Note: the PDK is modified. The flow below ran on ASAP7 with modified .lib files, in which the cells' delays, pin capacitances and power were randomly rescaled. The results are therefore not those of the original ASAP7. The other PDK files (.lef, .gds, wire RC) are unchanged.

[config.mk]
export PLATFORM = asap7
export DESIGN_NAME = ifid_skid_reg
export DESIGN_NICKNAME = d
export VERILOG_FILES = /design/src/rtl/ifid_skid_reg.sv
export SDC_FILE = /design/constraint.sdc
export NUM_CORES = 1
export LEC_CHECK = 0
export BUFFER_PORTS_ARGS = -buffer_cell BUFx2_ASAP7_75t_R
export CORE_UTILIZATION = 35
export CORNER = TC
export CTS_CLUSTER_DIAMETER = 20
export CTS_CLUSTER_SIZE = 8
export DETAILED_ROUTE_END_ITERATION = 12
export PLACE_DENSITY = 0.61
export SKIP_LAST_GASP = 1
export SLEW_MARGIN = 15
export SYNTH_ARGS = -nofsm -noshare
export SYNTH_HDL_FRONTEND = slang
export SYNTH_SLANG_ARGS = --single-unit
export TC_NLDM_LIB_FILES = /design/modified/asap7sc7p5t_AO_RVT_TT_nldm_211120.lib /design/modified/asap7sc7p5t_INVBUF_RVT_TT_nldm_220122.lib /design/modified/asap7sc7p5t_OA_RVT_TT_nldm_211120.lib /design/modified/asap7sc7p5t_SIMPLE_RVT_TT_nldm_211120.lib /design/modified/asap7sc7p5t_SEQ_RVT_TT_nldm_220123.lib
[constraint.sdc]
# times in ps, capacitances in fF
create_clock -name clk -period 505 [get_ports clk]
set_input_delay 25.25 -clock clk [delete_from_list [all_inputs] [get_ports clk]]
set_output_delay 25.25 -clock clk [all_outputs]
set_load 10 [all_outputs]
[src/rtl/ifid_skid_reg.sv]
// IF/ID boundary register: valid/ready handshake with a one-entry skid buffer,
// flush-to-bubble support and a saturating backpressure-cycle counter.
module ifid_skid_reg #(
  parameter int unsigned           DATA_W    = 32,
  parameter int unsigned           PC_W      = 32,
  parameter logic [DATA_W-1:0]     NOP_INSTR = 32'h0000_0013,
  parameter int unsigned           CNT_W     = 16
) (
  input  logic              clk,
  input  logic              rst,
  input  logic              in_valid,
  output logic              in_ready,
  input  logic [DATA_W-1:0] in_instr,
  input  logic [PC_W-1:0]   in_pc,
  output logic              out_valid,
  input  logic              out_ready,
  output logic [DATA_W-1:0] out_instr,
  output logic [PC_W-1:0]   out_pc,
  input  logic              flush,
  output logic [CNT_W-1:0]  stall_cnt
);

  // StEmpty: main invalid; StFull: main valid; StSkid: main and skid valid.
  typedef enum logic [1:0] {StEmpty, StFull, StSkid} state_e;

  state_e            r_state, w_state_d;
  logic [DATA_W-1:0] r_main_instr, w_main_instr_d;
  logic [PC_W-1:0]   r_main_pc, w_main_pc_d;
  logic [DATA_W-1:0] r_skid_instr, w_skid_instr_d;
  logic [PC_W-1:0]   r_skid_pc, w_skid_pc_d;
  logic [CNT_W-1:0]  r_cnt, w_cnt_d;
  logic              w_stall;

  // Outputs come straight from state/registers; no path from out_ready to in_ready.
  assign in_ready  = (r_state != StSkid);
  assign out_valid = (r_state != StEmpty);
  assign out_instr = r_main_instr;
  assign out_pc    = r_main_pc;
  assign stall_cnt = r_cnt;

  assign w_stall = out_valid & ~out_ready;

  // Next-state and datapath selection; flush overrides every other transition.
  always_comb begin
    w_state_d      = r_state;
    w_main_instr_d = r_main_instr;
    w_main_pc_d    = r_main_pc;
    w_skid_instr_d = r_skid_instr;
    w_skid_pc_d    = r_skid_pc;
    if (flush) begin
      w_state_d      = StEmpty;
      w_main_instr_d = NOP_INSTR;
      w_main_pc_d    = '0;
      w_skid_instr_d = NOP_INSTR;
      w_skid_pc_d    = '0;
    end else begin
      unique case (r_state)
        StEmpty: begin
          if (in_valid) begin
            w_main_instr_d = in_instr;
            w_main_pc_d    = in_pc;
            w_state_d      = StFull;
          end
        end
        StFull: begin
          if (in_valid && out_ready) begin
            w_main_instr_d = in_instr;
            w_main_pc_d    = in_pc;
          end else if (in_valid && !out_ready) begin
            w_skid_instr_d = in_instr;
            w_skid_pc_d    = in_pc;
            w_state_d      = StSkid;
          end else if (!in_valid && out_ready) begin
            // Keep main at the bubble so out_* read NOP/0 while empty.
            w_main_instr_d = NOP_INSTR;
            w_main_pc_d    = '0;
            w_state_d      = StEmpty;
          end
        end
        StSkid: begin
          if (out_ready) begin
            w_main_instr_d = r_skid_instr;
            w_main_pc_d    = r_skid_pc;
            w_state_d      = StFull;
          end
        end
        default: w_state_d = StEmpty;
      endcase
    end
  end

  // Saturating stall counter; unaffected by flush.
  always_comb begin
    w_cnt_d = r_cnt;
    if (w_stall && (r_cnt != {CNT_W{1'b1}})) begin
      w_cnt_d = r_cnt + 1'b1;
    end
  end

  // State and storage registers with asynchronous reset to the bubble.
  always_ff @(posedge clk or posedge rst) begin
    if (rst) begin
      r_state      <= StEmpty;
      r_main_instr <= NOP_INSTR;
      r_main_pc    <= '0;
      r_skid_instr <= NOP_INSTR;
      r_skid_pc    <= '0;
      r_cnt        <= '0;
    end else begin
      r_state      <= w_state_d;
      r_main_instr <= w_main_instr_d;
      r_main_pc    <= w_main_pc_d;
      r_skid_instr <= w_skid_instr_d;
      r_skid_pc    <= w_skid_pc_d;
      r_cnt        <= w_cnt_d;
    end
  end

endmodule

[asap7_excerpts/config.mk]
# From asap7/config.mk (excerpt)
# The design's config.mk overrides what is set with ?=.
export DONT_USE_CELLS          = *x1p*_ASAP7* *xp*_ASAP7*
export DONT_USE_CELLS          += SDF* ICG*
export IO_PLACER_H             ?= M4
export IO_PLACER_V             ?= M5
export PLACE_DENSITY ?= 0.60
export MIN_ROUTING_LAYER       ?= M2
export MIN_CLK_ROUTING_LAYER   ?= M4
export MAX_ROUTING_LAYER       ?= M7
[asap7_excerpts/tech.lef]
# From asap7/lef/asap7_tech_1x_201209.lef (excerpt)
LAYER M2
  TYPE ROUTING ;
  DIRECTION HORIZONTAL ;
  WIDTH 0.018 ;
  PITCH 0.045 0.036 ;
END M2
LAYER M3
  TYPE ROUTING ;
  DIRECTION VERTICAL ;
  PITCH 0.036 ;
  WIDTH 0.018 ;
END M3
LAYER M4
  TYPE ROUTING ;
  DIRECTION HORIZONTAL ;
  PITCH 0.048 ;
  WIDTH 0.024 ;
END M4
LAYER M5
  TYPE ROUTING ;
  DIRECTION VERTICAL ;
  PITCH 0.048 ;
  WIDTH 0.024 ;
END M5
LAYER M6
  TYPE ROUTING ;
  DIRECTION HORIZONTAL ;
  PITCH 0.064 ;
  WIDTH 0.032 ;
END M6
LAYER M7
  TYPE ROUTING ;
  DIRECTION VERTICAL ;
  PITCH 0.064 ;
  WIDTH 0.032 ;
  TYPE ROUTING ;
  DIRECTION VERTICAL ;
END M7
# From asap7/lef/asap7sc7p5t_28_R_1x_220121a.lef (excerpt)
SITE asap7sc7p5t
  CLASS CORE ;
  SIZE 0.054 BY 0.270 ;
END asap7sc7p5t
[asap7_excerpts/setRC.tcl]
# From asap7/setRC.tcl (excerpt)
# kohm/um and fF/um, for estimates until the routed wires are extracted.
set_layer_rc -layer M2 -resistance 4.62311E-02 -capacitance 1.84542E-01
set_layer_rc -layer M3 -resistance 3.63251E-02 -capacitance 1.53955E-01
set_layer_rc -layer M4 -resistance 2.03083E-02 -capacitance 1.89434E-01
set_layer_rc -layer M5 -resistance 1.93005E-02 -capacitance 1.71593E-01
set_layer_rc -layer M6 -resistance 1.18619E-02 -capacitance 1.76146E-01
set_layer_rc -layer M7 -resistance 1.25311E-02 -capacitance 1.47030E-01
set_wire_rc -signal -resistance 3.23151E-02 -capacitance 1.73323E-01
set_wire_rc -clock -resistance 5.13971E-02 -capacitance 1.44549E-01
[asap7_excerpts/modified/cells.lib]
/* modified .lib: these are not the original PDK's values */
/* Excerpt of the modified library that the flow read. It holds, for a selection of cell families,
   the type with the most total area after synthesis (run 1). Some cells of the worst setup path
   after layout (run 1) are included. Delay tables are given for some arcs of that path, cut to the
   rows and columns near its slews and loads. Further tables are examples, with their first few
   index points only. All files have the units and conditions of the first. Everything else is left
   out. */
/* /design/modified/asap7sc7p5t_AO_RVT_TT_nldm_211120.lib (modified) */
library (asap7sc7p5t_AO_RVT_TT_nldm_211120) {
  delay_model : table_lookup;
  capacitive_load_unit (1,ff);
  leakage_power_unit : "1pW";
  time_unit : "1ps";
  voltage_unit : "1V";
  nom_voltage : 0.7;
  lu_table_template (delay_template_7x7_x1) {
    variable_1 : input_net_transition;
    variable_2 : total_output_net_capacitance;
  }
  power_lut_template (power_template_7x7_x1) {
    variable_1 : input_transition_time;
    variable_2 : total_output_net_capacitance;
  }
  cell (AO211x2_ASAP7_75t_R) {
    area : 0.23328;
    leakage_power () {
      value : 148.334;
    }
    pin (Y) {
      direction : output;
      function : "(A1 * A2) + (B) + (C)";
      timing () {
        related_pin : "A1";
        timing_sense : positive_unate;
        timing_type : combinational;
        cell_rise (delay_template_7x7_x1) {
          index_1 ("5, 10, 20");
          index_2 ("1.44, 2.88");
          values ( \
            "21.7082, 24.8316", \
            "22.8098, 25.9515", \
            "25.2499, 28.3734" \
          );
        }
      }
      internal_power () {
        related_pin : "C";
        when : "(!A1 * !A2 * !B)";
        rise_power (power_template_7x7_x1) {
          index_1 ("5, 10");
          index_2 ("1.44, 2.88");
          values ( \
            "0.151689, 0.159732", \
            "0.144269, 0.152088" \
          );
        }
      }
    }
    pin (A1) {
      direction : input;
      capacitance : 0.660396;
    }
    pin (A2) {
      direction : input;
      capacitance : 0.622245;
    }
    pin (B) {
      direction : input;
      capacitance : 0.598698;
    }
    pin (C) {
      direction : input;
      capacitance : 0.627704;
    }
  }
}
/* /design/modified/asap7sc7p5t_INVBUF_RVT_TT_nldm_220122.lib (modified) */
library (asap7sc7p5t_INVBUF_RVT_TT_nldm_211120) {
  lu_table_template (delay_template_7x7_x1) {
    variable_1 : input_net_transition;
    variable_2 : total_output_net_capacitance;
  }
  cell (BUFx2_ASAP7_75t_R) {
    area : 0.0729;
    leakage_power () {
      value : 87.3126;
    }
    pin (Y) {
      direction : output;
      function : "A";
    }
    pin (A) {
      direction : input;
      capacitance : 0.507565;
    }
  }
  cell (BUFx6f_ASAP7_75t_R) {
    area : 0.1458;
    pin (Y) {
      direction : output;
      function : "A";
      timing () {
        related_pin : "A";
        timing_sense : positive_unate;
        timing_type : combinational;
        cell_fall (delay_template_7x7_x1) {
          index_1 ("40, 80, 160");
          index_2 ("23.04, 46.08, 92.16");
          values ( \
            "20.936, 27.5861, 40.7926", \
            "25.5374, 32.2316, 45.3903", \
            "31.9002, 38.6336, 51.8005" \
          );
        }
      }
    }
    pin (A) {
      direction : input;
      capacitance : 1.14273;
    }
  }
  cell (INVx1_ASAP7_75t_R) {
    area : 0.04374;
    leakage_power () {
      value : 34.788;
    }
    pin (Y) {
      direction : output;
      function : "!A";
      timing () {
        related_pin : "A";
        timing_sense : negative_unate;
        timing_type : combinational;
        cell_rise (delay_template_7x7_x1) {
          index_1 ("5, 10");
          index_2 ("0.72, 1.44, 2.88");
          values ( \
            "6.28551, 8.95554, 14.1737", \
            "7.91642, 10.5705, 15.7547" \
          );
        }
      }
    }
    pin (A) {
      direction : input;
      capacitance : 0.477345;
    }
  }
}
/* /design/modified/asap7sc7p5t_OA_RVT_TT_nldm_211120.lib (modified) */
library (asap7sc7p5t_OA_RVT_TT_nldm_211120) {
  lu_table_template (delay_template_7x7_x1) {
    variable_1 : input_net_transition;
    variable_2 : total_output_net_capacitance;
  }
  power_lut_template (power_template_7x7_x1) {
    variable_1 : input_transition_time;
    variable_2 : total_output_net_capacitance;
  }
  cell (OA211x2_ASAP7_75t_R) {
    area : 0.11664;
    leakage_power () {
      value : 158.446;
    }
    pin (Y) {
      direction : output;
      function : "(A1 * B * C) + (A2 * B * C)";
      timing () {
        related_pin : "A2";
        timing_sense : positive_unate;
        timing_type : combinational;
        cell_fall (delay_template_7x7_x1) {
          index_1 ("80, 160");
          index_2 ("1.44, 2.88");
          values ( \
            "51.1623, 55.1034", \
            "65.7667, 70.0301" \
          );
        }
      }
      internal_power () {
        related_pin : "C";
        when : "(!A1 * A2 * B)";
        rise_power (power_template_7x7_x1) {
          index_1 ("5, 10");
          index_2 ("1.44, 2.88");
          values ( \
            "0.251782, 0.260053", \
            "0.249145, 0.257602" \
          );
        }
      }
    }
    pin (A1) {
      direction : input;
      capacitance : 0.536901;
    }
    pin (A2) {
      direction : input;
      capacitance : 0.568599;
    }
    pin (B) {
      direction : input;
      capacitance : 0.433193;
    }
    pin (C) {
      direction : input;
      capacitance : 0.444899;
    }
  }
}
/* /design/modified/asap7sc7p5t_SIMPLE_RVT_TT_nldm_211120.lib (modified) */
library (asap7sc7p5t_SIMPLE_RVT_TT_nldm_211120) {
  lu_table_template (delay_template_7x7_x1) {
    variable_1 : input_net_transition;
    variable_2 : total_output_net_capacitance;
  }
  cell (AND2x2_ASAP7_75t_R) {
    area : 0.08748;
    leakage_power () {
      value : 163.267;
    }
    pin (Y) {
      direction : output;
      function : "(A * B)";
      timing () {
        related_pin : "A";
        timing_sense : positive_unate;
        timing_type : combinational;
        cell_rise (delay_template_7x7_x1) {
          index_1 ("5, 10, 20");
          index_2 ("1.44, 2.88");
          values ( \
            "16.8746, 19.9862", \
            "17.9264, 21.0287", \
            "19.9312, 23.0281" \
          );
        }
      }
    }
    pin (A) {
      direction : input;
      capacitance : 0.478493;
    }
    pin (B) {
      direction : input;
      capacitance : 0.521059;
    }
  }
  cell (NAND2x1_ASAP7_75t_R) {
    area : 0.08748;
    leakage_power () {
      value : 108.57;
    }
    pin (Y) {
      direction : output;
      function : "(!A) + (!B)";
      timing () {
        related_pin : "A";
        timing_sense : negative_unate;
        timing_type : combinational;
        cell_rise (delay_template_7x7_x1) {
          index_1 ("5, 10");
          index_2 ("0.72, 1.44, 2.88");
          values ( \
            "5.39609, 6.93748, 9.94386", \
            "6.2881, 7.88008, 10.8764" \
          );
        }
      }
    }
    pin (A) {
      direction : input;
      capacitance : 1.02979;
    }
    pin (B) {
      direction : input;
      capacitance : 1.02994;
    }
  }
  cell (NOR2x1_ASAP7_75t_R) {
    area : 0.08748;
    leakage_power () {
      value : 73.0359;
    }
    pin (Y) {
      direction : output;
      function : "(!A * !B)";
      timing () {
        related_pin : "A";
        timing_sense : negative_unate;
        timing_type : combinational;
        cell_rise (delay_template_7x7_x1) {
          index_1 ("5, 10, 20");
          index_2 ("0.72, 1.44, 2.88");
          values ( \
            "7.02708, 9.15136, 13.3362", \
            "8.16553, 10.3066, 14.5132", \
            "9.97305, 12.3555, 16.5847" \
          );
        }
      }
    }
    pin (A) {
      direction : input;
      capacitance : 0.991346;
    }
    pin (B) {
      direction : input;
      capacitance : 1.00701;
    }
  }
  cell (OR3x1_ASAP7_75t_R) {
    area : 0.08748;
    leakage_power () {
      value : 107.677;
    }
    pin (Y) {
      direction : output;
      function : "(A) + (B) + (C)";
    }
    pin (A) {
      direction : input;
      capacitance : 0.431802;
    }
    pin (B) {
      direction : input;
      capacitance : 0.403735;
    }
    pin (C) {
      direction : input;
      capacitance : 0.403944;
    }
  }
  cell (OR4x1_ASAP7_75t_R) {
    area : 0.10206;
    pin (Y) {
      direction : output;
      function : "(A) + (B) + (C) + (D)";
      timing () {
        related_pin : "B";
        timing_sense : positive_unate;
        timing_type : combinational;
        cell_fall (delay_template_7x7_x1) {
          index_1 ("40, 80");
          index_2 ("11.52, 23.04, 46.08");
          values ( \
            "81.0562, 117.637, 190.133", \
            "88.9496, 125.567, 198.065" \
          );
        }
      }
    }
    pin (A) {
      direction : input;
      capacitance : 0.435208;
    }
    pin (B) {
      direction : input;
      capacitance : 0.402854;
    }
    pin (C) {
      direction : input;
      capacitance : 0.399877;
    }
    pin (D) {
      direction : input;
      capacitance : 0.414079;
    }
  }
  cell (TIEHIx1_ASAP7_75t_R) {
    area : 0.04374;
    leakage_power () {
      value : 0.973285;
    }
    pin (H) {
      direction : output;
      function : "1";
    }
  }
  cell (XNOR2x2_ASAP7_75t_R) {
    area : 0.16038;
    leakage_power () {
      value : 274.383;
    }
    pin (Y) {
      direction : output;
      function : "(A * B) + (!A * !B)";
      timing () {
        related_pin : "A";
        timing_sense : positive_unate;
        timing_type : combinational;
        when : "B";
        cell_rise (delay_template_7x7_x1) {
          index_1 ("5, 10");
          index_2 ("1.44, 2.88");
          values ( \
            "22.3441, 26.115", \
            "23.5222, 27.2926" \
          );
        }
      }
    }
    pin (A) {
      direction : input;
      capacitance : 0.914296;
    }
    pin (B) {
      direction : input;
      capacitance : 0.883927;
    }
  }
}
/* /design/modified/asap7sc7p5t_SEQ_RVT_TT_nldm_220123.lib (modified) */
library (asap7sc7p5t_SEQ_RVT_TT_nldm_220123) {
  lu_table_template (delay_template_7x7) {
    variable_1 : input_net_transition;
    variable_2 : total_output_net_capacitance;
  }
  power_lut_template (passive_power_template_7x1) {
    variable_1 : input_transition_time;
  }
  cell (DFFASRHQNx1_ASAP7_75t_R) {
    area : 0.37908;
    leakage_power () {
      value : 210.645;
    }
    pin (QN) {
      direction : output;
      function : "IQN";
      timing () {
        related_pin : "CLK";
        timing_sense : non_unate;
        timing_type : rising_edge;
        cell_fall (delay_template_7x7) {
          index_1 ("5, 10");
          index_2 ("5.76, 11.52");
          values ( \
            "66.9356, 84.8758", \
            "68.3708, 86.315" \
          );
        }
      }
    }
    pin (CLK) {
      direction : input;
      capacitance : 0.499931;
      internal_power () {
        when : "(!D * !RESETN * !SETN * !QN)";
        rise_power (passive_power_template_7x1) {
          index_1 ("5, 10, 20");
          values ( \
            "0.467274, 0.462189, 0.453649" \
          );
        }
      }
    }
    pin (D) {
      direction : input;
      capacitance : 0.606613;
    }
    pin (RESETN) {
      direction : input;
      capacitance : 0.798973;
    }
    pin (SETN) {
      direction : input;
      capacitance : 1.16581;
    }
    ff (IQN,IQNN) {
      clear : "!SETN";
      clocked_on : "CLK";
      next_state : "!D";
      preset : "!RESETN";
    }
  }
}
The following results are with the modified .lib, not the original.
The excerpt's cells in the synthesized netlist (run 1)
Instances and area: DFFASRHQNx1 (count 146, area 55.346 um2); AO211x2 (count 64, area 14.930 um2); OA211x2 (count 61, area 7.115 um2); NAND2x1 (count 74, area 6.474 um2); INVx1 (count 147, area 6.430 um2); BUFx2 (count 74, area 5.395 um2); OR3x1 (count 10, area 0.875 um2); XNOR2x2 (count 4, area 0.642 um2); OR4x1 (count 6, area 0.612 um2); AND2x2 (count 6, area 0.525 um2); NOR2x1 (count 5, area 0.437 um2); TIEHIx1 (count 1, area 0.044 um2); types not in the excerpt (14) (count 170, area 18.706 um2); total (count 768, area 117.529 um2).

Worst setup path after layout (run 1), arc by arc
Loads are pin plus wire capacitance. Wire resistance can move a delay away from a plain table lookup.

Path kind: register -> register. Clock arrival at the launching flip-flop: 39.8 ps.

Arcs: DFFASRHQNx1 (pins CLK->QN, edges rise->fall, wire delay to the input 0.0 ps, input transition 8.3 ps, load capacitance 11.17 fF, arc delay 84.1 ps, arrival at the output 123.9 ps); OR4x1 (pins B->Y, edges fall->fall, wire delay to the input 1.1 ps, input transition 79.0 ps, load capacitance 17.92 fF, arc delay 106.1 ps, arrival at the output 231.1 ps); BUFx6f (pins A->Y, edges fall->fall, wire delay to the input 6.9 ps, input transition 135.8 ps, load capacitance 46.33 fF, arc delay 26.1 ps, arrival at the output 264.0 ps); OA211x2 (pins A2->Y, edges fall->fall, wire delay to the input 39.4 ps, input transition 125.1 ps, load capacitance 0.85 fF, arc delay 57.7 ps, arrival at the output 361.2 ps).

Data arrival time: 361.2 ps. Data required time: 538.8 ps. Setup slack: 177.6 ps.

The following results are with the modified .lib, not the original.
==> impl_metrics.prom, run 1 <==
# TYPE chip_impl_metric gauge
chip_impl_info{name="outcome",value="finished, final reports clean"} 1
chip_impl_metric{name="grt_first_pass_wirelength",unit="mm"} 4.34
chip_impl_metric{name="finalSetupViolCount",unit=""} 0
chip_impl_metric{name="drt-wirelength-per-cell",unit="um"} 2.42
chip_impl_info{name="cts_tree",value="done"} 1
chip_impl_metric{name="drt_drc_violations_left",unit=""} 0
chip_impl_info{name="critical_path.endpoint_type",value="flop"} 1
chip_impl_metric{name="core",unit="um2"} 330
chip_impl_metric{name="ctsLongestPathBuffers",unit=""} 2
chip_impl_metric{name="synthToLayoutAreaGrowth",unit="%"} 18.8
chip_impl_info{name="clock_tree.root_cell",value="BUFx4"} 1
chip_impl_metric{name="timing.hold.ws",unit="ps"} 8.85
chip_impl_metric{name="max_freq",unit="MHz"} 3050
chip_impl_metric{name="grt.overflow.total",unit=""} 0
chip_impl_metric{name="die-width",unit="um"} 20.3
chip_impl_metric{name="max_slew_margin",unit=""} 0.346
chip_impl_metric{name="viasPerCell",unit=""} 7.22
chip_impl_metric{name="max-vdd-ir-drop",unit="mV"} 3.29
chip_impl_metric{name="worst_pin_slew",unit="ps"} 209
chip_impl_metric{name="design.final.nets",unit=""} 1092
chip_impl_metric{name="initial_core_util",unit=""} 0.356
chip_impl_metric{name="synthesis.area",unit="um2"} 118
chip_impl_metric{name="worstPathRequired",unit="ps"} 539
chip_impl_metric{name="final-max-slew-violation-count",unit=""} 0
chip_impl_metric{name="antenna-diode-count",unit=""} 0
chip_impl_info{name="worst_hold_path_type",value="in -> reg"} 1
chip_impl_metric{name="clk-insertion-delay-late",unit="ps"} 41
chip_impl_metric{name="via_count_of_the_first_global_routing_pass",unit=""} 7883
chip_impl_metric{name="gp_routability_congestion",unit=""} 0.540
chip_impl_metric{name="power.density",unit="nW/um2"} 9700
chip_impl_metric{name="postSynthAreaPerCell",unit="um2"} 0.153
chip_impl_metric{name="dr.pass1.iters",unit=""} 4
chip_impl_metric{name="finalWirelength",unit="mm"} 2.83
chip_impl_metric{name="maxCapViolations",unit=""} 0
chip_impl_metric{name="htree_num_levels",unit=""} 4
chip_impl_metric{name="dieArea",unit="um2"} 413
chip_impl_metric{name="vias",unit=""} 8428
chip_impl_metric{name="buffer_count_from_post_cts_setup_fixing",unit=""} 0
chip_impl_metric{name="synth_cell_types",unit=""} 26
chip_impl_metric{name="min_period_over_period",unit=""} 0.648
chip_impl_metric{name="grtUsageTotal",unit=""} 0.0839
chip_impl_metric{name="pin_count",unit=""} 151
chip_impl_metric{name="power",unit="W"} 0.00135
chip_impl_metric{name="critical_path.max_fanout",unit=""} 48
chip_impl_metric{name="largest_net_degree_at_the_start_of_global_routing",unit=""} 95
chip_impl_info{name="grt_setup_unrepaired",value="no"} 1
chip_impl_metric{name="fin_skew",unit="ps"} 3.23
chip_impl_info{name="critical_path_class",value="reg -> reg"} 1
chip_impl_metric{name="finalWorstPathRequiredPeriod",unit="ps"} 327
chip_impl_metric{name="synth_cells",unit=""} 768
chip_impl_metric{name="leakage_power_summed_over_all_cells",unit="nW"} 72.9
chip_impl_metric{name="final.setup.tns",unit="ps"} 0
chip_impl_metric{name="die_h",unit="um"} 20.3
chip_impl_metric{name="hold_viol",unit=""} 0
chip_impl_metric{name="ys_seq_area_frac",unit=""} 0.471
chip_impl_metric{name="first_iter_violations",unit=""} 205
chip_impl_metric{name="synth_warnings",unit=""} 1
chip_impl_metric{name="yosys_register_bits",unit=""} 146
chip_impl_metric{name="layout.cell_area.non_filler",unit="um2"} 140
chip_impl_metric{name="cts_num_sinks",unit=""} 146
chip_impl_metric{name="dpl.hpwl",unit="mm"} 1.71
chip_impl_metric{name="postPlaceCellArea",unit="um2"} 134
chip_impl_metric{name="critical_path_arrival",unit="ps"} 361
chip_impl_metric{name="antenna_violating_nets_post_route",unit=""} 0
chip_impl_metric{name="portBuffers",unit=""} 150
chip_impl_metric{name="cts-buffers-inserted",unit=""} 17
chip_impl_metric{name="share_of_layout_cells_above_drive_strength_1",unit=""} 0.399
chip_impl_metric{name="placement_rows",unit=""} 67
chip_impl_metric{name="clk_transition_reported_paths",unit="ps"} 8
chip_impl_info{name="worst_setup_path_start_kind",value="flop"} 1
==> where the power goes <==
group / switching [W] / internal, W
Sequential: 0.0000267 / 0.000541
Clock: 0.000142 / 0.000238
Combinational: 0.000244 / 0.000163
==> stage by stage <==
step | std cells | util | worst slack, ps
2_1_floorplan | 913 | - | 212
3_3_place_gp | 1133 | 0.407 | 216
3_5_place_dp | 1133 | 0.407 | 212
4_1_cts | 1167 | 0.423 | 208
5_1_grt | 1167 | 0.423 | 183
6_report | 1167 | 0.423 | 178
==> placed cells by master (no fill, tap or decap), types with 6 or more instances in the layout <==
cell type / n
OR3x1: 10
TIEHIx1: 146
NAND2x1: 74
AND2x2: 6
BUFx2: 155
BUFx10: 16
AND3x1: 6
DFFASRHQNx1: 146
AO211x2: 64
OR4x1: 6
OA21x2: 65
BUFx3: 7
AO32x1: 61
INVx1: 145
OA211x2: 61
AO21x1: 9
==> cell type report <==
class                   count  area, um2
clock buffers              19       3.60
clock inverters            10       1.15
fillers                  1702        191
inverters                 150       6.66
multi-input cells         397       50.2
flip-flops and latches    146       55.3
well taps                 134       3.91
tie cells                 146       6.39
repair buffers            165       12.3
==> critical path, stage by stage, from the launching register on <==
cell,delay (ps)
DFFASRHQNx1,84
OR4x1,106
BUFx6f,26
OA211x2,58
==> synthesized netlist by cell type, drive strengths merged <==
cell type	number	area (um2)
XNOR2	7	1.17
OA211	61	7.12
DFFASRHQN	146	55.3
OR2	5	0.437
INV	150	6.60
AND2	6	0.525
AO32	61	7.12
AND5	1	0.117
OR4	8	0.846
OR5	2	0.233
AO21	11	0.962
OA21	65	6.63
NAND2	74	6.47
AO211	64	14.9
AOI211	1	0.175
NOR2	5	0.437
AOI21	5	0.583
TIEHI	1	0.0437
OA31	4	0.875
OAI21	1	0.117
BUF	74	5.39
AND3	6	0.525
OR3	10	0.875
==> sequential cells by signal, indices dropped and copies added, names as in the netlist <==
register,count
r_skid_pc,32
out_pc,32
out_instr,32
stall_cnt,16
r_state,2
r_skid_instr,32
==> timing repair <==
action                                 4_1_cts  5_1_grt
hold buffers                                 5        0
endpoints found under the hold margin        4        0
gates resized for setup                      0        0
==> cells by family after synthesis <==
family,count (synthesis),synth area share
and+or+nand+nor,117,0.0891
other,1,0.000372
DFF,146,0.471
AOI/OAI and AO/OA,273,0.328
buffers and inverters,224,0.102
xor gates and xnor gates,7,0.00992
==> path summary, 6_finish.rpt <==
path | endpoint | cells after the start | from | slack [ps]
worst max-delay path | r_skid_pc[27]$_DFFE_PP0P_ | 3 | r_state[0]$_DFFE_PP0P_ | 178
worst min-delay path | r_state[0]$_DFFE_PP0P_ | 4 | flush | 9
worst max register to register | r_skid_pc[27]$_DFFE_PP0P_ | 3 | r_state[0]$_DFFE_PP0P_ | 178
worst min register to register | stall_cnt[15]$_DFFE_PP0P_ | 1 | stall_cnt[14]$_DFFE_PP0P_ | 49
max in group asynchronous | out_instr[20]$_DFFE_PP0P_ | 3 | rst | 415
min in group asynchronous | r_state[1]$_DFFE_PP0P_ | 2 | rst | 11
==> metal layers <==
layer / part of all wire / GRT usage / routed length, um / vias to the layer above
M7: 0 / 0 / 0 / -
M6: 0 / 0 / 0 / 0
M5: 0.032 / 0.0223 / 90 / 0
M4: 0.098 / 0.0269 / 276 / 102
M3: 0.47 / 0.164 / 1340 / 527
M2: 0.40 / 0.198 / 1130 / 4787
M1: - / - / - / 3012
Power figures use the tool's default switching activity.
==> inputs of run 2 (changes only) <==
--- a/config.mk
+++ b/config.mk
@@ -5,6 +5,7 @@
 export SDC_FILE = /design/constraint.sdc
 export NUM_CORES = 1
 export LEC_CHECK = 0
+export ABC_AREA = 1
 export BUFFER_PORTS_ARGS = -buffer_cell BUFx2_ASAP7_75t_R
 export CORE_UTILIZATION = 35
 export CORNER = TC
==> constraint.sdc (replaced) <==
# times in ps, capacitances in fF
create_clock -name clk -period 290 [get_ports clk]
set_input_delay 14.5 -clock clk [delete_from_list [all_inputs] [get_ports clk]]
set_output_delay 14.5 -clock clk [all_outputs]
set_load 10 [all_outputs]
The following results are with the modified .lib, not the original.
==> impl_metrics.prom, run 2 <==
# TYPE chip_impl_metric gauge
chip_impl_metric{name="antenna-diode-count",unit=""} 0
chip_impl_metric{name="nFillCells",unit=""} 2061
chip_impl_metric{name="dieArea",unit="um2"} 475
chip_impl_info{name="synth_common_cells",value="NAND2x1, INVx1, DFFASRHQNx1"} 1
chip_impl_info{name="postSynth.topFlopCell",value="DFFASRHQNx1"} 1
chip_impl_metric{name="first_iter_violations",unit=""} 101
chip_impl_metric{name="worst_pin_slew",unit="ps"} 141
chip_impl_metric{name="drt-wirelength-per-cell",unit="um"} 1.74
chip_impl_metric{name="vias",unit=""} 9430
chip_impl_metric{name="max_freq",unit="MHz"} 4150
chip_impl_metric{name="timing.hold.ws",unit="ps"} 1.30
chip_impl_metric{name="layout.cell_area.non_filler",unit="um2"} 173
chip_impl_metric{name="leakage_power_summed_over_all_cells",unit="nW"} 104
chip_impl_info{name="worst_setup_path_start_kind",value="flop"} 1
chip_impl_metric{name="postCtsResizedCells",unit=""} 0
chip_impl_metric{name="via_count_of_the_first_global_routing_pass",unit=""} 9317
chip_impl_metric{name="grt.overflow.total",unit=""} 0
chip_impl_metric{name="maxCapViolations",unit=""} 0
chip_impl_metric{name="design.final.nets",unit=""} 1527
chip_impl_metric{name="layout_setup_ws",unit="ps"} 49.2
chip_impl_metric{name="antenna_violating_nets_post_route",unit=""} 0
chip_impl_metric{name="ctsLongestPathBuffers",unit=""} 2
chip_impl_metric{name="dpl.hpwl",unit="mm"} 1.90
chip_impl_metric{name="clk-insertion-delay-late",unit="ps"} 45
chip_impl_info{name="grt_setup_unrepaired",value="no"} 1
chip_impl_metric{name="place_ws",unit="ps"} 55.0
chip_impl_metric{name="synth_cell_types",unit=""} 28
chip_impl_metric{name="grtUsageTotal",unit=""} 0.0751
chip_impl_metric{name="final.setup.tns",unit="ps"} 0
chip_impl_info{name="layout_commonest_cell",value="BUFx2"} 1
chip_impl_metric{name="fin_skew",unit="ps"} 4.39
chip_impl_info{name="clock_tree.root_cell",value="BUFx4"} 1
chip_impl_metric{name="synthesis.area",unit="um2"} 137
chip_impl_metric{name="cts_hold_buffers",unit=""} 168
chip_impl_metric{name="synth_warnings",unit=""} 1
chip_impl_metric{name="die-width",unit="um"} 21.8
chip_impl_info{name="critical_path.endpoint_type",value="flop"} 1
chip_impl_metric{name="finalSetupViolCount",unit=""} 0
chip_impl_info{name="cts_tree",value="done"} 1
chip_impl_metric{name="proportion_of_synthesized_flip_flops_having_asynchronous_set_or_reset",unit=""} 1.00
chip_impl_info{name="critical_path_class",value="reg -> reg"} 1
chip_impl_metric{name="pin_count",unit=""} 151
chip_impl_metric{name="synth_cells",unit=""} 1006
chip_impl_metric{name="die_h",unit="um"} 21.8
chip_impl_metric{name="gp_routability_congestion",unit=""} 0.532
chip_impl_metric{name="worstPathRequired",unit="ps"} 327
chip_impl_metric{name="multi_input_combinational_cell_area",unit="um2"} 67.1
chip_impl_metric{name="core",unit="um2"} 390
chip_impl_metric{name="grt_first_pass_wirelength",unit="mm"} 4.62
chip_impl_metric{name="drt_drc_violations_left",unit=""} 0
chip_impl_info{name="count_leader_synth",value="NAND2x1"} 1
chip_impl_metric{name="yosysTopAreaCellShare",unit=""} 0.403
chip_impl_info{name="worst_hold_path_type",value="in -> reg"} 1
chip_impl_metric{name="htree_num_levels",unit=""} 4
chip_impl_metric{name="ff_latch_area",unit="um2"} 55.3
chip_impl_metric{name="buffer_count_from_post_cts_setup_fixing",unit=""} 0
chip_impl_metric{name="cts_num_sinks",unit=""} 146
chip_impl_metric{name="final-max-slew-violation-count",unit=""} 0
chip_impl_metric{name="max-vdd-ir-drop",unit="mV"} 4.96
chip_impl_info{name="most_frequent_cells_in_the_layout",value="BUFx2, NAND2x1, INVx1, DFFASRHQNx1, TIEHIx1"} 1
chip_impl_metric{name="power.density",unit="nW/um2"} 13200
chip_impl_metric{name="portBuffers",unit=""} 150
chip_impl_metric{name="finalWirelength",unit="mm"} 2.81
chip_impl_metric{name="critical_path.max_fanout",unit=""} 79
chip_impl_metric{name="min_period_over_period",unit=""} 0.830
chip_impl_metric{name="clk_transition_reported_paths",unit="ps"} 12
chip_impl_metric{name="finalWorstPathRequiredPeriod",unit="ps"} 241
chip_impl_metric{name="ys_seq_area_frac",unit=""} 0.403
chip_impl_metric{name="postSynthAreaPerCell",unit="um2"} 0.136
chip_impl_metric{name="share_of_layout_cells_above_drive_strength_1",unit=""} 0.337
chip_impl_metric{name="max_slew_margin",unit=""} 0.560
chip_impl_metric{name="viasPerCell",unit=""} 5.83
chip_impl_metric{name="largest_net_degree_at_the_start_of_global_routing",unit=""} 80
chip_impl_metric{name="postPlaceCellArea",unit="um2"} 155
chip_impl_info{name="synth_top_cell_by_area",value="DFFASRHQNx1"} 1
chip_impl_metric{name="placement_rows",unit=""} 73
chip_impl_metric{name="critical_path_arrival",unit="ps"} 278
chip_impl_info{name="synth_top_cells_by_area",value="DFFASRHQNx1, NAND2x1, NAND2x2"} 1
chip_impl_metric{name="hold_viol",unit=""} 0
chip_impl_metric{name="cts-buffers-inserted",unit=""} 17
chip_impl_metric{name="dr.pass1.iters",unit=""} 4
chip_impl_metric{name="synthToLayoutAreaGrowth",unit="%"} 26.0
chip_impl_metric{name="initial_core_util",unit=""} 0.352
chip_impl_info{name="outcome",value="finished, final reports clean"} 1
chip_impl_metric{name="yosys_register_bits",unit=""} 146
-- run 2: changes by cell type after synthesis, sizes merged, moves of 48 or more --
cell / previous run / this run
NAND2: 74 / 383
OA21: 65 / 0
AO211: 64 / 0
AO32: 61 / 0
OA211: 61 / 0
OAI22: 0 / 61
INV: 150 / 205
OAI21: 1 / 49
-- run 2: metal layers --
metal,share of wire,wire length [um],vias up,track usage
M1,-,-,3764,-
M2,0.40,1110,5159,0.169
M3,0.49,1380,413,0.150
M4,0.080,225,94,0.0269
M5,0.032,91,0,0.0221
M6,0,0,0,0
M7,0,0,-,0
-- run 2: final timing paths --
check	start	to	slack, ps	cells after the start
min reg2reg	r_skid_pc[10]$_DFFE_PP0P_	r_skid_pc[10]$_DFFE_PP0P_	48	1
max reg2reg	r_state[0]$_DFFE_PP0P_	out_instr[3]$_DFFE_PP0P_	49	8
min in group asynchronous	rst	r_skid_pc[12]$_DFFE_PP0P_	3	4
max	r_state[0]$_DFFE_PP0P_	out_instr[3]$_DFFE_PP0P_	49	8
min	in_instr[5]	out_instr[5]$_DFFE_PP0P_	1	6
max in group asynchronous	rst	r_skid_instr[21]$_DFFE_PP0P_	206	5
-- run 2: worst max-delay path: stages (launching register included) --
cell and delay, ps:
DFFASRHQNx1 79, NAND2x2 17, BUFx6f 35, NOR2x2 15, BUFx3 24, NAND2x1 15
OAI21x1 16, NAND2x2 10, NAND2x2 4
-- run 2: cells by family (layout without fill, tap and decap cells) --
logic type | Yosys count | count (layout) | share of synthesized area
flip-flops | 146 | 146 | 0.403
AND/OR/NAND/NOR | 476 | 476 | 0.367
other | 1 | 146 | 0.000319
AO/OA/AOI/OAI | 123 | 123 | 0.117
XOR/XNOR | 4 | 4 | 0.00467
buffers and inverters | 256 | 576 | 0.108
-- run 2: where the power goes --
part	internal [W]	switching, W
clock network	0.000419	0.000260
registers	0.000817	0.0000327
logic	0.000290	0.000460
-- run 2: area by class of cell --
cell class	instances	share of cell area
Sequential cell	146	0.320
Multi-Input combinational cell	603	0.388
Tie cell	146	0.0369
Clock buffer	19	0.0206
Inverter	205	0.0536
Tap cell	146	0.0246
Clock inverter	13	0.00995
Timing Repair Buffer	339	0.147
-- run 2: per-stage QoR --
| step | std cells | util | power [W] |
|---|---|---|---|
| finish | 1617 | 0.444 | 0.00228 |
| global route | 1617 | 0.444 | 0.00234 |
| CTS | 1615 | 0.444 | 0.00230 |
| detailed placement | 1415 | 0.399 | 0.00156 |
| global placement | 1415 | 0.399 | 0.00156 |
| floorplan | 1151 | - | 0.00146 |
==> inputs of run 3 (changes only) <==
--- a/config.mk
+++ b/config.mk
@@ -12,7 +12,7 @@
 export CTS_CLUSTER_DIAMETER = 20
 export CTS_CLUSTER_SIZE = 8
 export DETAILED_ROUTE_END_ITERATION = 12
-export PLACE_DENSITY = 0.61
+export PLACE_DENSITY = 0.59
 export SKIP_LAST_GASP = 1
 export SLEW_MARGIN = 15
 export SYNTH_ARGS = -nofsm -noshare
==> constraint.sdc (replaced) <==
# times in ps, capacitances in fF
create_clock -name clk -period 240 [get_ports clk]
set_input_delay 12 -clock clk [delete_from_list [all_inputs] [get_ports clk]]
set_output_delay 12 -clock clk [all_outputs]
set_load 10 [all_outputs]
The following results are with the modified .lib, not the original.
==> impl_metrics.prom, run 3 (synthesis results as in run 2) <==
# TYPE chip_impl_metric gauge
chip_impl_info{name="outcome",value="finished, final reports clean"} 1
chip_impl_metric{name="final-max-slew-violation-count",unit=""} 0
chip_impl_metric{name="max-vdd-ir-drop",unit="mV"} 5.98
chip_impl_metric{name="critical_path.max_stage_delay",unit="ps"} 61
chip_impl_metric{name="instances_no_fill",unit=""} 1670
chip_impl_metric{name="final.setup.tns",unit="ps"} 0
chip_impl_metric{name="multi_input_combinational_cell_area",unit="um2"} 67.1
chip_impl_info{name="grt_busiest_layer",value="M2"} 1
chip_impl_info{name="crit_path_frequent_cell",value="NAND2x2"} 1
chip_impl_metric{name="dr.pass1.iters",unit=""} 3
chip_impl_metric{name="min_period_over_period",unit=""} 0.888
chip_impl_metric{name="cts_hold_buffers",unit=""} 209
chip_impl_metric{name="ff_latch_area",unit="um2"} 55.3
chip_impl_metric{name="viasPerCell",unit=""} 5.72
chip_impl_metric{name="worstPathRequired",unit="ps"} 266
chip_impl_metric{name="drt_drc_violations_left",unit=""} 0
chip_impl_metric{name="design.final.nets",unit=""} 1580
chip_impl_metric{name="leakage_power_summed_over_all_cells",unit="nW"} 109
chip_impl_info{name="critical_path.cell_chain",value="INVx4 > NAND2x2 > INVx4 > NAND2x1 > NAND2x1 > NAND2x1 > NAND2x2 > INVx8 > BUFx6f > NAND2x2 > NAND2x2"} 1
chip_impl_metric{name="clk_transition_reported_paths",unit="ps"} 10
chip_impl_info{name="grt_setup_unrepaired",value="no"} 1
chip_impl_info{name="cpMaxStageDelayCell",value="DFFASRHQNx1"} 1
chip_impl_info{name="most_frequent_cells_in_the_layout",value="BUFx2, NAND2x1, INVx1, DFFASRHQNx1, TIEHIx1"} 1
chip_impl_info{name="critical_path.endpoint",value="out_pc[25]$_DFFE_PP0P_"} 1
chip_impl_metric{name="gp_routability_congestion",unit=""} 0.527
chip_impl_info{name="regToRegStartpoint",value="r_state[1]$_DFFE_PP0P_"} 1
chip_impl_info{name="critical_path_class",value="reg -> reg"} 1
chip_impl_metric{name="largest_net_degree_at_the_start_of_global_routing",unit=""} 65
chip_impl_info{name="worst_hold_path_type",value="in -> reg"} 1
chip_impl_metric{name="finalWorstPathRequiredPeriod",unit="ps"} 213
chip_impl_metric{name="die_h",unit="um"} 21.8
chip_impl_metric{name="clk-insertion-delay-late",unit="ps"} 44
chip_impl_metric{name="initial_core_util",unit=""} 0.352
chip_impl_info{name="worst_setup_path_startpoint",value="r_state[1]$_DFFE_PP0P_"} 1
chip_impl_metric{name="via_count_of_the_first_global_routing_pass",unit=""} 9476
chip_impl_metric{name="grt_first_pass_wirelength",unit="mm"} 4.62
chip_impl_metric{name="synthToLayoutAreaGrowth",unit="%"} 30.6
chip_impl_metric{name="fin_skew",unit="ps"} 4.31
chip_impl_info{name="cts_tree",value="done"} 1
chip_impl_metric{name="finalSetupViolCount",unit=""} 0
chip_impl_metric{name="hold_viol",unit=""} 0
chip_impl_info{name="worstHoldStart",value="in_instr[18]"} 1
chip_impl_metric{name="cts-buffers-inserted",unit=""} 17
chip_impl_metric{name="finalWirelength",unit="mm"} 2.78
chip_impl_metric{name="first_iter_violations",unit=""} 113
chip_impl_metric{name="nFillCells",unit=""} 2030
chip_impl_metric{name="max_slew_margin",unit=""} 0.625
chip_impl_metric{name="antenna-diode-count",unit=""} 0
chip_impl_metric{name="cts_num_sinks",unit=""} 146
chip_impl_metric{name="buffer_count_from_post_cts_setup_fixing",unit=""} 0
chip_impl_metric{name="timing.critical_path.depth",unit=""} 11
chip_impl_metric{name="share_of_layout_cells_above_drive_strength_1",unit=""} 0.360
chip_impl_info{name="rr_endpoint",value="out_pc[25]$_DFFE_PP0P_"} 1
chip_impl_metric{name="dieArea",unit="um2"} 475
chip_impl_metric{name="cells_on_worst_hold_path",unit=""} 5
chip_impl_metric{name="critical_path.max_fanout",unit=""} 33
chip_impl_metric{name="groute.layer.m2.usage",unit=""} 0.165
chip_impl_metric{name="vias",unit=""} 9549
chip_impl_metric{name="r2r.worst_path.cells",unit=""} 11
chip_impl_info{name="layout_commonest_cell",value="BUFx2"} 1
chip_impl_metric{name="htree_num_levels",unit=""} 4
chip_impl_metric{name="postCtsResizedCells",unit=""} 0
chip_impl_metric{name="maxCapViolations",unit=""} 0
chip_impl_metric{name="drt-wirelength-per-cell",unit="um"} 1.66
chip_impl_metric{name="ctsLongestPathBuffers",unit=""} 2
chip_impl_metric{name="core",unit="um2"} 390
chip_impl_metric{name="grtUsageTotal",unit=""} 0.0751
chip_impl_metric{name="grt.overflow.total",unit=""} 0
chip_impl_metric{name="grt_util_m4",unit=""} 0.0235
chip_impl_info{name="worst_setup_path_start_kind",value="flop"} 1
chip_impl_metric{name="die-width",unit="um"} 21.8
chip_impl_metric{name="global_route.usage.m3",unit=""} 0.156
chip_impl_metric{name="pin_count",unit=""} 151
chip_impl_metric{name="dp.cells",unit=""} 1423
chip_impl_info{name="critical_path.endpoint_type",value="flop"} 1
chip_impl_metric{name="timing.critical_path.buf_inv",unit=""} 4
chip_impl_metric{name="placement_rows",unit=""} 73
chip_impl_metric{name="portBuffers",unit=""} 150
chip_impl_metric{name="worst_pin_slew",unit="ps"} 120
chip_impl_metric{name="max_freq",unit="MHz"} 4690
chip_impl_metric{name="r2r_slack",unit="ps"} 27
chip_impl_metric{name="critical_path_arrival",unit="ps"} 240
chip_impl_info{name="critical_path.top_delay_family",value="buffers and inverters"} 1
chip_impl_metric{name="antenna_violating_nets_post_route",unit=""} 0
chip_impl_metric{name="dpl.hpwl",unit="mm"} 1.93
chip_impl_metric{name="power.density",unit="nW/um2"} 15700
chip_impl_info{name="clock_tree.root_cell",value="BUFx4"} 1
-- run 3: cell type report --
cell class	instances	share of cell area
clock buffer	17	0.0188
clock inverter	15	0.0216
inverter	205	0.0517
multi-input combinational	603	0.374
sequential	146	0.309
tap	146	0.0238
tie	146	0.0356
timing repair buffer	392	0.166
-- run 3: routing by layer --
metal / share of wire / routed length, um
M7: 0 / 0
M6: 0 / 0
M5: 0.030 / 84
M4: 0.066 / 184
M3: 0.51 / 1410
M2: 0.40 / 1100
-- run 3: stage by stage --
| stage | worst slack, ps | cell area (um2) | total power (W) | hold WS [ps] | utilization |
|---|---|---|---|---|---|
| floorplan | 48.8 | 144 | 0.00177 | 15.9 | - |
| global placement | 31.5 | 156 | 0.00190 | 26.6 | 0.401 |
| global route | 13.5 | 179 | 0.00290 | 0.345 | 0.460 |
| CTS | 27.0 | 179 | 0.00284 | 0.0291 | 0.459 |
| detailed placement | 28.8 | 156 | 0.00190 | 26.9 | 0.401 |
| finish | 26.8 | 179 | 0.00282 | 2.03 | 0.460 |
-- run 3: worst reg2reg max path: cells and delay by family, from the launching register on --
family                 cells  stage delay, ps
flip-flops                 1              61
AND/OR/NAND/NOR            7              58
buffers and inverters      4              76
-- run 3: power by group --
| group | total (W) | switching (W) | internal, W | leakage, nW |
|---|---|---|---|---|
| Clock | 0.000859 | 0.000349 | 0.000510 | 4.93 |
| Sequential | 0.00102 | 0.0000324 | 0.000986 | 16.1 |
| Combinational | 0.000941 | 0.000566 | 0.000375 | 88.3 |
-- run 3: worst min path at each step --
| stage | to | slack [ps] |
|---|---|---|
| 2_1_floorplan | r_skid_instr[22]$_DFFE_PP0P_ | 16 |
| 3_5_place_dp | r_skid_pc[3]$_DFFE_PP0P_ | 27 |
| 4_1_cts | r_skid_pc[7]$_DFFE_PP0P_ | 0.03 |
| 5_1_grt | out_instr[27]$_DFFE_PP0P_ | 0.3 |
| 6_report | r_skid_instr[18]$_DFFE_PP0P_ | 2 |
| 3_3_place_gp | r_skid_pc[3]$_DFFE_PP0P_ | 27 |
